## src/rtl/twos_comp_seq.sv

```systemverilog
// Bit-serial two's-complement engine: LSB-first copy-until-first-one, invert after.
// Optional COMP_OVF_FLAG_EN adds the ovf port flagging the most negative operand.
module twos_comp_seq #(
  parameter int unsigned WIDTH = 4
) (
  input  logic             clk,
  input  logic             rst,
  input  logic             start,
  input  logic [WIDTH-1:0] A,
  output logic [WIDTH-1:0] OUT,
  output logic             busy,
`ifdef COMP_OVF_FLAG_EN
  output logic             ovf,
`endif
  output logic             done
);

  localparam int unsigned CW = (WIDTH > 2) ? $clog2(WIDTH) : 1;
  localparam logic [WIDTH-1:0] MIN_NEG = {1'b1, {(WIDTH-1){1'b0}}};

  typedef enum logic [1:0] {IDLE, SHIFT, DONE} state_t;

  state_t           state;
  state_t           state_nxt;
  logic [WIDTH-1:0] sr;
  logic [WIDTH-1:0] res;
  logic             seen;
  logic [CW-1:0]    cnt;
  logic             rbit_c;

  always_ff @(posedge clk or posedge rst) begin
    if (rst) state <= IDLE;
    else     state <= state_nxt;
  end

  always_comb begin
    state_nxt = state;
    rbit_c    = sr[0] ^ seen;
    case (state)
      IDLE:    if (start) state_nxt = SHIFT;
      SHIFT:   if (cnt == CW'(WIDTH - 1)) state_nxt = DONE;
      DONE:    state_nxt = IDLE;
      default: state_nxt = IDLE;
    endcase
  end

  // Datapath and registered outputs; OUT only moves when leaving DONE.
  always_ff @(posedge clk or posedge rst) begin
    if (rst) begin
      sr   <= '0;
      res  <= '0;
      seen <= 1'b0;
      cnt  <= '0;
      OUT  <= '0;
      busy <= 1'b0;
      done <= 1'b0;
`ifdef COMP_OVF_FLAG_EN
      ovf  <= 1'b0;
`endif
    end else begin
      done <= 1'b0;
      case (state)
        IDLE: begin
          if (start) begin
            sr   <= A;
            seen <= 1'b0;
            cnt  <= '0;
            busy <= 1'b1;
          end
        end
        SHIFT: begin
          res  <= {rbit_c, res[WIDTH-1:1]};
          sr   <= sr >> 1;
          seen <= seen | sr[0];
          cnt  <= cnt + CW'(1);
        end
        DONE: begin
          OUT  <= res;
          done <= 1'b1;
          busy <= 1'b0;
`ifdef COMP_OVF_FLAG_EN
          // Only 0 and the most negative value negate to themselves; 0 never yields MIN_NEG.
          ovf  <= (res == MIN_NEG);
`endif
        end
        default: ;
      endcase
    end
  end

endmodule

```

## config.mk

```make
export PLATFORM = asap7
export DESIGN_NAME = twos_comp_seq
export DESIGN_NICKNAME = d
export VERILOG_FILES = /design/src/rtl/twos_comp_seq.sv
export SDC_FILE = /design/constraint.sdc
export NUM_CORES = 1
export LEC_CHECK = 0
export BUFFER_PORTS_ARGS = -buffer_cell BUFx2_ASAP7_75t_R
export CAP_MARGIN = 0
export CELL_PAD_IN_SITES_DETAIL_PLACEMENT = 1
export CELL_PAD_IN_SITES_GLOBAL_PLACEMENT = 1
export CORE_MARGIN = 1.2
export CORE_UTILIZATION = 45
export CORNER = BC
export DETAILED_ROUTE_END_ITERATION = 10
export PLACE_DENSITY = 0.84
export SYNTH_ARGS = -nofsm -noshare
export SYNTH_HDL_FRONTEND = slang
export SYNTH_SLANG_ARGS = --single-unit
```

## constraint.sdc

```tcl
# times in ps, capacitances in fF
create_clock -name clk -period 190 [get_ports clk]
set_clock_uncertainty 20 [all_clocks]
set_input_delay 28.5 -clock clk [delete_from_list [all_inputs] [get_ports clk]]
set_output_delay 28.5 -clock clk [all_outputs]
set_load 1 [all_outputs]
```

## asap7_excerpts/config.mk

```make
# Excerpt of asap7/config.mk
# A value set with ?= is a default, which the design's own settings replace.
export DONT_USE_CELLS          = *x1p*_ASAP7* *xp*_ASAP7*
export DONT_USE_CELLS          += SDF* ICG*
export MIN_ROUTING_LAYER       ?= M2
export MIN_CLK_ROUTING_LAYER   ?= M4
export MAX_ROUTING_LAYER       ?= M7
```

## asap7_excerpts/tech.lef

```lef
# Excerpt of asap7/lef/asap7_tech_1x_201209.lef
LAYER M1
  TYPE ROUTING ;
  DIRECTION VERTICAL ;
  PITCH 0.036 ;
  WIDTH 0.018 ;
END M1
LAYER M2
  TYPE ROUTING ;
  DIRECTION HORIZONTAL ;
  WIDTH 0.018 ;
  PITCH 0.045 0.036 ;
END M2
LAYER M3
  TYPE ROUTING ;
  DIRECTION VERTICAL ;
  PITCH 0.036 ;
  WIDTH 0.018 ;
END M3
LAYER M4
  TYPE ROUTING ;
  DIRECTION HORIZONTAL ;
  PITCH 0.048 ;
  WIDTH 0.024 ;
END M4
LAYER M5
  TYPE ROUTING ;
  DIRECTION VERTICAL ;
  PITCH 0.048 ;
  WIDTH 0.024 ;
END M5
LAYER M6
  TYPE ROUTING ;
  DIRECTION HORIZONTAL ;
  PITCH 0.064 ;
  WIDTH 0.032 ;
END M6
LAYER M7
  TYPE ROUTING ;
  DIRECTION VERTICAL ;
  PITCH 0.064 ;
  WIDTH 0.032 ;
  TYPE ROUTING ;
  DIRECTION VERTICAL ;
END M7
# Excerpt of asap7/lef/asap7sc7p5t_28_R_1x_220121a.lef
SITE asap7sc7p5t
  CLASS CORE ;
  SIZE 0.054 BY 0.270 ;
END asap7sc7p5t
```

## asap7_excerpts/setRC.tcl

```tcl
# Excerpt of asap7/setRC.tcl
# Resistance in kohm and capacitance in fF, per um of wire. Final timing uses extracted values instead.
set_layer_rc -layer M2 -resistance 4.62311E-02 -capacitance 1.84542E-01
set_layer_rc -layer M3 -resistance 3.63251E-02 -capacitance 1.53955E-01
set_layer_rc -layer M4 -resistance 2.03083E-02 -capacitance 1.89434E-01
set_layer_rc -layer M5 -resistance 1.93005E-02 -capacitance 1.71593E-01
set_layer_rc -layer M6 -resistance 1.18619E-02 -capacitance 1.76146E-01
set_layer_rc -layer M7 -resistance 1.25311E-02 -capacitance 1.47030E-01
set_wire_rc -signal -resistance 3.23151E-02 -capacitance 1.73323E-01
set_wire_rc -clock -resistance 5.13971E-02 -capacitance 1.44549E-01
```

## asap7_excerpts/cells.lib

```liberty
/* Excerpt of the cell library that the flow read, with its values unchanged. Cells: for some kinds
   of gate, the type with the most total area after synthesis of the first run. Some cells of the
   worst setup path after layout of the first run are included. Some of that path's arcs have their
   delay table, with only the index points near the path's slews and loads. All files have the units
   and conditions of the first. Everything else is left out. */
/* asap7/lib/NLDM/asap7sc7p5t_AO_RVT_FF_nldm_211120.lib.gz */
library (asap7sc7p5t_AO_RVT_FF_nldm_211120) {
  delay_model : table_lookup;
  capacitive_load_unit (1,ff);
  leakage_power_unit : "1pW";
  time_unit : "1ps";
  voltage_unit : "1V";
  nom_temperature : 0;
  nom_voltage : 0.77;
  operating_conditions (PVT_0P77V_0C) {
    process : 1;
    temperature : 0;
    voltage : 0.77;
  }
  cell (AOI21x1_ASAP7_75t_R) {
    area : 0.11664;
    leakage_power () {
      value : 80.7926;
    }
    pin (Y) {
      direction : output;
      function : "(!A1 * !B) + (!A2 * !B)";
    }
    pin (A1) {
      direction : input;
      capacitance : 1.23979;
    }
    pin (A2) {
      direction : input;
      capacitance : 1.08977;
    }
    pin (B) {
      direction : input;
      capacitance : 1.24162;
    }
  }
}
/* asap7/lib/NLDM/asap7sc7p5t_INVBUF_RVT_FF_nldm_220122.lib.gz */
library (asap7sc7p5t_INVBUF_RVT_FF_nldm_211120) {
  lu_table_template (delay_template_7x7_x1) {
    variable_1 : input_net_transition;
    variable_2 : total_output_net_capacitance;
  }
  cell (BUFx2_ASAP7_75t_R) {
    area : 0.0729;
    pin (Y) {
      direction : output;
      function : "A";
      timing () {
        related_pin : "A";
        timing_sense : positive_unate;
        timing_type : combinational;
        cell_rise (delay_template_7x7_x1) {
          index_1 ("10, 20");
          index_2 ("1.44, 2.88, 5.76");
          values ( \
            "14.375, 16.6819, 20.7855", \
            "17.1077, 19.4002, 23.4934" \
          );
        }
      }
    }
    pin (A) {
      direction : input;
      capacitance : 0.577042;
    }
  }
  cell (INVx1_ASAP7_75t_R) {
    area : 0.04374;
    pin (Y) {
      direction : output;
      function : "!A";
      timing () {
        related_pin : "A";
        timing_sense : negative_unate;
        timing_type : combinational;
        cell_rise (delay_template_7x7_x1) {
          index_1 ("20, 40, 80");
          index_2 ("0.72, 1.44");
          values ( \
            "8.68634, 11.5546", \
            "11.5826, 15.3862", \
            "15.5679, 20.7902" \
          );
        }
      }
    }
    pin (A) {
      direction : input;
      capacitance : 0.683716;
    }
  }
}
/* asap7/lib/NLDM/asap7sc7p5t_SIMPLE_RVT_FF_nldm_211120.lib.gz */
library (asap7sc7p5t_SIMPLE_RVT_FF_nldm_250407) {
  cell (AND3x1_ASAP7_75t_R) {
    area : 0.08748;
    cell_leakage_power : 64.4823;
    leakage_power () {
      value : 64.4823;
    }
    pin (Y) {
      direction : output;
      function : "(A * B * C)";
    }
    pin (A) {
      direction : input;
      capacitance : 0.653322;
    }
    pin (B) {
      direction : input;
      capacitance : 0.612447;
    }
    pin (C) {
      direction : input;
      capacitance : 0.645417;
    }
  }
}
/* asap7/lib/NLDM/asap7sc7p5t_SEQ_RVT_FF_nldm_220123.lib */
library (asap7sc7p5t_SEQ_RVT_FF_nldm_220123) {
  lu_table_template (delay_template_7x7) {
    variable_1 : input_net_transition;
    variable_2 : total_output_net_capacitance;
  }
  cell (DFFASRHQNx1_ASAP7_75t_R) {
    area : 0.37908;
    leakage_power () {
      value : 190.671;
    }
    pin (QN) {
      direction : output;
      function : "IQN";
      timing () {
        related_pin : "CLK";
        timing_sense : non_unate;
        timing_type : rising_edge;
        cell_fall (delay_template_7x7) {
          index_1 ("10, 20, 40, 80");
          index_2 ("0.72, 1.44, 2.88");
          values ( \
            "38.0546, 41.9779, 48.2945", \
            "40.8568, 44.7739, 51.0991", \
            "45.0069, 48.9207, 55.2367", \
            "50.5199, 54.4289, 60.7485" \
          );
        }
      }
    }
    pin (CLK) {
      direction : input;
      capacitance : 0.503152;
    }
    pin (D) {
      direction : input;
      capacitance : 0.623429;
    }
    pin (RESETN) {
      direction : input;
      capacitance : 0.802909;
    }
    pin (SETN) {
      direction : input;
      capacitance : 1.16446;
    }
    ff (IQN,IQNN) {
      clear : "!SETN";
      clocked_on : "CLK";
      next_state : "!D";
      preset : "!RESETN";
    }
  }
}
```

== The excerpt's cells in the synthesized netlist of the first run ==
{| class="wikitable"
|+ Cells by type
! cell !! count !! area (µm²)
|-
| DFFASRHQNx1 || 19 || 7.203
|-
| AND3x1 || 14 || 1.225
|-
| AOI21x1 || 8 || 0.933
|-
| INVx1 || 16 || 0.700
|-
| other types (19) || 30 || 3.455
|-
| total || 87 || 13.516
|}

== Slew, load and delay along the final worst setup path of the first run ==
With extracted wires. A load is pins plus wire; the timer also models wire resistance, so a delay can differ from the table's value at that load.

* Path kind: reg2out
* Launch clock arrival: 34.9 ps

{| class="wikitable"
|+ Arcs
! cell !! pins !! transitions !! wire delay to the input (ps) !! input slew (ps) !! fanout !! output load (fF) !! cell delay (ps)
|-
| DFFASRHQNx1 || CLK -> QN || rise -> fall || 0.0 || 27.3 || 2 || 2.28 || 49.8
|-
| INVx1 || A -> Y || fall -> rise || 0.3 || 24.4 || 1 || 0.82 || 9.7
|-
| BUFx2 || A -> Y || rise -> rise || 0.1 || 11.4 || 1 || 1.19 || 14.3
|}

* Arrival time: 109.2 ps
* Required time: 141.5 ps
* Setup slack: 32.3 ps

==> results of run 1 <==
[worst max-delay path, delay by kind of cell, from the launching register on]
kind | cells | cell delay [ps]
flops | 1 | 50
buf+inv | 2 | 24
[power groups by stage]
| stage | combinational (W) | sequential (W) | clock [W] |
|---|---|---|---|
| 2_1_floorplan | 0.000276 | 0.000305 | 0 |
| 3_3_place_gp | 0.000307 | 0.000314 | 0 |
| 3_5_place_dp | 0.000312 | 0.000317 | 0 |
| 4_1_cts | 0.000317 | 0.000311 | 0.0000781 |
| 5_1_grt | 0.000334 | 0.000317 | 0.0000825 |
| 6_report | 0.000315 | 0.000311 | 0.0000765 |
[through the flow]
stage | cells | utilization
floorplan | 105 | -
global route | 164 | 0.6084
CTS | 164 | 0.6084
global placement | 154 | 0.5816
detailed placement | 154 | 0.5816
finish | 164 | 0.6084
[layout make-up]
class / instances / area share
tap: 38 / 0.06574
multi-input combinational: 46 / 0.3002
tie: 19 / 0.04931
inverter: 17 / 0.04585
sequential: 19 / 0.4273
timing repair buffer: 21 / 0.09343
clock inverter: 1 / 0.005190
clock buffer: 3 / 0.01298
[flip-flops by register name, indices dropped and copies added, names as in the netlist]
signal / count
res: 4
sr: 4
cnt: 2
busy: 1
seen: 1
state: 2
OUT: 4
done: 1
[cell families after synthesis]
logic type,share of synthesized area
simple gates,0.1489
compound gates,0.2136
other cells,0.003236
buf+inv,0.08954
flops,0.5329
xor+xnor,0.01187
[routing by layer]
metal	up-vias	GRT usage	wire, um
M1	350	-	-
M2	531	0.1133	90
M3	45	0.1111	126
M4	11	0.01860	16
M5	0	0.02331	10
M6	0	0	0
M7	-	0	0
[cells in the final DEF, fill, tap and decap left out, types with 2 or more instances in the layout]
cell type / instances
OA21x2: 2
AO21x1: 3
AND3x1: 14
NAND2x1: 2
BUFx3: 3
AND2x2: 2
TIEHIx1: 19
AO32x1: 3
AOI21x1: 8
INVx1: 16
AO22x1: 2
AOI211x1: 3
BUFx2: 21
DFFASRHQNx1: 19
[cells in the mapped netlist, drive strengths merged]
master	n	area (sq um)
NAND2	2	0.1750
NOR2	1	0.08748
AOI21	8	0.9331
AO22	2	0.2624
AND4	1	0.1166
DFFASRHQN	19	7.203
BUF	4	0.4374
AND2	3	0.3208
TIEHI	1	0.04374
AOI211	3	0.5249
OR3	1	0.08748
OA211	1	0.1166
AO21	3	0.2624
AND3	14	1.225
OA21	2	0.2041
INV	17	0.7727
AO211	1	0.2333
XNOR2	1	0.1604
AO32	3	0.3499
[timing repair]
| item | CTS | global route |
|---|---|---|
| hold buffers | 6 | 0 |
| setup buffers | 0 | 0 |
| endpoints found under the setup margin | 0 | 0 |
| hold endpoints to repair | 25 | 0 |
[worst max path at each step]
stage                               startpoint               end  cells past startpoint
after floorplan           state[1]$_DFFE_PP0P_  busy$_DFFE_PP0P_                      4
after global placement    state[1]$_DFFE_PP0P_  busy$_DFFE_PP0P_                      3
after detailed placement  state[1]$_DFFE_PP0P_  busy$_DFFE_PP0P_                      3
after CTS                   OUT[0]$_DFFE_PP0P_            OUT[0]                      2
after global routing      state[1]$_DFFE_PP0P_  busy$_DFFE_PP0P_                      3
final                       OUT[0]$_DFFE_PP0P_            OUT[0]                      2
==> flow_metrics.py, run 1 <==
metrics = {
    "routing": {
        "wl_per_cell_um": 1.482,
        "via_per_inst": 5.713,
        "vias": 937,
        "wirelength_um": 243,
        "drt-pass1-iter-count": 3,
        "drc": 0,
        "first_iter_violations": 20,
        "antenna_left": 0,
    },
    "floorplan": {
        "core_sq_um": 27.70,
        "die_area_sq_um": 62.09,
        "die_w_um": 7.880,
        "row_count": 19,
        "start_util": 0.4879,
        "num_io_pins": 13,
        "die_y_um": 7.880,
    },
    "final_layout": {
        "syn_to_final_growth_pct": 24.70,
        "seqCellArea_sq_um": 7.203,
        "multiInputGateArea_sq_um": 5.059,
        "fillers": 213,
        "diodes": 0,
        "fin_area_sq_um": 16.85,
        "drive_above_1_share": 0.2778,
        "nets": 134,
    },
    "power": {
        "powerDensity_nw_per_um2": 41700,
        "comb_power_share": 0.448,
        "p_switching_w": 0.0002709,
        "p_clk_frac": 0.109,
        "seqPwrFrac": 0.443,
        "p_sw_frac": 0.3855,
        "peakVddDrop_uv": 16710,
        "internal_power_w": 0.0004319,
        "p_total_w": 0.0007028,
        "p_leak_nw": 7.230,
    },
    "global_route": {
        "grt_pass1_wl_um": 419,
        "grt_pass1_vias": 903,
        "grt_max_degree": 20,
        "overflow": 0,
        "grt_util_all_layers": 0.05435,
    },
    "critical_path": {
        "r2r_setup_slack_ps": 33,
        "critPathKind": "flip-flop to output port",
        "crit_arrival_ps": 109,
        "worstPathRequired_ps": 142,
        "r2r_start": "state[1]$_DFFE_PP0P_",
        "critPathSlowestCell": "DFFASRHQNx1",
        "cp_max_fo": 2,
        "critPathMaxStageDelay_ps": 50,
        "r2r-end": "busy$_DFFE_PP0P_",
        "end_kind": "output port",
        "path_cells": "INVx1 > BUFx2",
        "reg2regPathDepth": 3,
        "start_kind": "flip-flop",
    },
    "sta": {
        "finalCriticalPeriod_ps": 157.7,
        "drv_slew": 0,
        "maxSlewHeadroom": 0.6284,
        "finalCritPeriodShare": 0.8299,
        "tns_ps": 0,
        "hold_slack_ps": 6.241,
        "setup_violations": 0,
        "finalHoldViolCount": 0,
        "layout_setup_ws_ps": 32.32,
        "rsz0062_at_grt": "false",
        "worst_slew_pin_slew_ps": 118.9,
        "fmax_ghz": 6.342,
    },
    "synthesis": {
        "syn_area_per_cell_sq_um": 0.1554,
        "yosys_warnings": 1,
        "synth_seq_cells": 19,
        "netlist_area_sq_um": 13.52,
        "yosysUniqueCellTypes": 23,
        "synth_cells": 87,
        "synth.yosys.seq_area_share": 0.5329,
    },
    "clocking": {
        "cts_buffer_depth": 2,
        "cts_tree": "built",
        "htree_levels": 1,
        "path_clk_slew_ps": 27,
        "cts_resized": 0,
        "cts_buffers": 3,
        "cts_root_buf": "BUFx2",
        "cts_sinks": 19,
        "clkLatencyLatePin_ps": 35,
    },
    "status": {
        "outcome": "complete, no violations",
    },
    "place": {
        "portBuffers": 12,
        "hpwl_um": 184.4,
        "pre_cts_ws_ps": 35.88,
        "place_area_sq_um": 16.11,
        "place_congestion": 0.4582,
    },
    "flow_run": {
        "drv_cap": 0,
    },
    "hold_path": {
        "hp-start": "start",
        "worstHoldPathCells": 3,
        "hp-class": "input port to flip-flop",
        "holdPathEnd": "state[0]$_DFFE_PP0P_",
    },
}
No activity file was read; power rests on OpenSTA's default activity.
==> run 2, diff against run 1 <==
ABC_AREA = 1   (was unset)
CORE_UTILIZATION = 42   (was 45)
PLACE_DENSITY = 0.82   (was 0.84)
clock period = 130 ps   (was 190 ps; I/O delays follow)
==> flow_metrics.py, run 2 <==
metrics = {
    "hold_path": {
        "holdPathEnd": "sr[2]$_DFFE_PP0P_",
        "worstHoldPathCells": 6,
        "hp-start": "A[2]",
        "hp-class": "input port to flip-flop",
    },
    "routing": {
        "first_iter_violations": 14,
        "antenna_left": 0,
        "wirelength_um": 279,
        "wl_per_cell_um": 1.446,
        "vias": 963,
        "via_per_inst": 4.990,
        "drt-pass1-iter-count": 2,
        "drc": 0,
    },
    "synthesis": {
        "synth_seq_cells": 19,
        "synthArstFlopShare": 1.000,
        "yosys-top-cells-area": "DFFASRHQNx1 (51%), OAI21x1 (7.5%), AO21x1 (5.6%)",
        "yosysMostFrequentCell": "DFFASRHQNx1",
        "netlist_area_sq_um": 14.07,
        "synth.yosys.seq_area_share": 0.5119,
        "yosysUniqueCellTypes": 20,
        "syn_area_per_cell_sq_um": 0.1563,
        "yosys_warnings": 1,
        "synth_area_leader_cell": "DFFASRHQNx1",
        "synth_common_cells": "DFFASRHQNx1 (19), INVx1 (15), AO21x1 (9), OAI21x1 (9), NOR2x1 (7)",
        "yosys.area.top_type_share": 0.5119,
        "synth_cells": 90,
        "synth_flop_cell": "DFFASRHQNx1",
    },
    "clocking": {
        "cts_buffers": 3,
        "clkLatencyLatePin_ps": 34,
        "cts_tree": "built",
        "htree_levels": 1,
        "cts_buffer_depth": 2,
        "path_clk_slew_ps": 25,
        "cts_root_buf": "BUFx2",
        "cts_sinks": 19,
    },
    "critical_path": {
        "start_kind": "flip-flop",
        "reg2regPathDepth": 5,
        "critPathKind": "flip-flop to flip-flop",
        "r2r_start": "state[1]$_DFFE_PP0P_",
        "worstPathRequired_ps": 131,
        "cp_max_fo": 8,
        "r2r_setup_slack_ps": -33,
        "r2r-end": "sr[1]$_DFFE_PP0P_",
        "crit_arrival_ps": 163,
        "end_kind": "flip-flop",
        "crit_start": "state[1]$_DFFE_PP0P_",
    },
    "power": {
        "p_switching_w": 0.0005030,
        "p_total_w": 0.001304,
        "p_clk_frac": 0.117,
        "p_sw_frac": 0.3858,
        "comb_power_share": 0.556,
        "powerDensity_nw_per_um2": 64600,
        "p_leak_nw": 10.21,
        "seqPwrFrac": 0.327,
        "internal_power_w": 0.0008007,
        "peakVddDrop_uv": 29690,
    },
    "sta": {
        "worst_slew_pin_slew_ps": 55.61,
        "maxSlewHeadroom": 0.8262,
        "finalCritPeriodShare": 1.250,
        "tns_ps": -473.2,
        "setup_violations": 25,
        "finalHoldViolCount": 0,
        "finalCriticalPeriod_ps": 162.5,
        "rsz0062_at_grt": "true",
        "fmax_ghz": 6.153,
        "drv_slew": 0,
        "layout_setup_ws_ps": -32.53,
    },
    "status": {
        "violations": "setup timing",
        "outcome": "finished with violations",
    },
    "final_layout": {
        "diodes": 0,
        "mostFrequentLayoutCells": "BUFx3 (21), DFFASRHQNx1 (19), TIEHIx1 (19)",
        "final_common_cell": "BUFx3",
        "drive_above_1_share": 0.4118,
        "syn_to_final_growth_pct": 43.42,
        "top_regs": "OUT x4, res x4, sr x4",
        "nets": 161,
    },
    "floorplan": {
        "die_area_sq_um": 67.03,
        "start_util": 0.4552,
        "num_io_pins": 13,
        "die_w_um": 8.187,
        "core_sq_um": 30.91,
        "die_y_um": 8.187,
        "row_count": 20,
    },
    "global_route": {
        "grt_pass1_wl_um": 445,
        "grt_max_degree": 20,
        "overflow": 0,
        "grt_util_all_layers": 0.05202,
        "grt_pass1_vias": 995,
    },
    "place": {
        "portBuffers": 12,
        "hpwl_um": 192.8,
        "place_congestion": 0.4509,
    },
    "flow_run": {
        "drv_cap": 0,
    },
}
## run 2: cell types whose count changed after synthesis, moves of 4 or more
cell     delta
AO21x1      +6
AOI21x1     -4
NOR2x1      +6
OAI21x1     +9
NAND2x2     +4
AND3x1     -13
## run 2: final cells by class
cell class                      count  area, sq um
Tie cell                           19       0.8311
Tap cell                           40        1.166
Inverter                           17       0.9623
Timing Repair Buffer               42        3.805
Fill cell                         245        10.73
Multi-Input combinational cell     52        5.759
Clock buffer                        4       0.4520
Sequential cell                    19        7.203
## run 2: critical path: stages, from the launching register on
cell and delay [ps]:
DFFASRHQNx1 46, BUFx6f 17, INVx11 6, AOI21x1 27, OAI21x1 19, NAND2x2 12
## run 2: per-stage QoR
stage / std cells / setup WS (ps) / hold slack [ps] / util / cell area (sq um)
detailed placement: 170 / -26.11 / 13.30 / 0.5750 / 17.77
floorplan: 108 / -29.58 / -1.013 / - / 14.83
global route: 193 / -37.15 / 1.863 / 0.6528 / 20.18
CTS: 188 / -30.90 / 1.549 / 0.6325 / 19.55
finish: 193 / -32.53 / 1.429 / 0.6528 / 20.18
global placement: 170 / -25.18 / 11.94 / 0.5750 / 17.77
## run 2: metal layers
layer,track usage,routed length (um),share of wire,up-vias
M1,-,-,-,388
M2,0.1011,103,0.37,543
M3,0.1195,155,0.56,26
M4,0.01705,17,0.061,6
M5,0.01452,3,0.011,0
M6,0,0,0,0
M7,0,0,0,-
## run 2: how the worst max path moves through the flow
| stage | to | slack, ps | cells past startpoint |
|---|---|---|---|
| global route | sr[1]$_DFFE_PP0P_ | -37 | 5 |
| global placement | sr[2]$_DFFE_PP0P_ | -25 | 5 |
| finish | sr[1]$_DFFE_PP0P_ | -33 | 5 |
| detailed placement | sr[2]$_DFFE_PP0P_ | -26 | 5 |
| floorplan | sr[0]$_DFFE_PP0P_ | -30 | 5 |
| CTS | sr[2]$_DFFE_PP0P_ | -31 | 5 |
## run 2: what timing repair did
action                                  CTS  global route
endpoints found under the setup margin   25            25
resized for setup                        10             2
cloned                                    1             0
hold endpoints to repair                 25             0
pin swaps                                 1             4
hold buffers                              9             0
setup buffers                             4             5
## run 2: cells by family (layout without fill, tap and decap cells)
logic type / Yosys count / in the layout / synth area share
AOI/OAI and AO/OA: 25 / 25 / 0.1917
xor gates and xnor gates: 1 / 1 / 0.01140
buffers and inverters: 19 / 63 / 0.09430
DFF: 19 / 19 / 0.5119
other: 1 / 19 / 0.003109
and+or+nand+nor: 25 / 26 / 0.1876
## run 2: power by group through the flow
stage | logic, W | registers (W) | clock network (W)
6_report | 0.000725 | 0.000427 | 0.000152
5_1_grt | 0.000756 | 0.000433 | 0.000160
4_1_cts | 0.000666 | 0.000428 | 0.000153
3_5_place_dp | 0.000596 | 0.000435 | 0
3_3_place_gp | 0.000584 | 0.000432 | 0
2_1_floorplan | 0.000464 | 0.000419 | 0
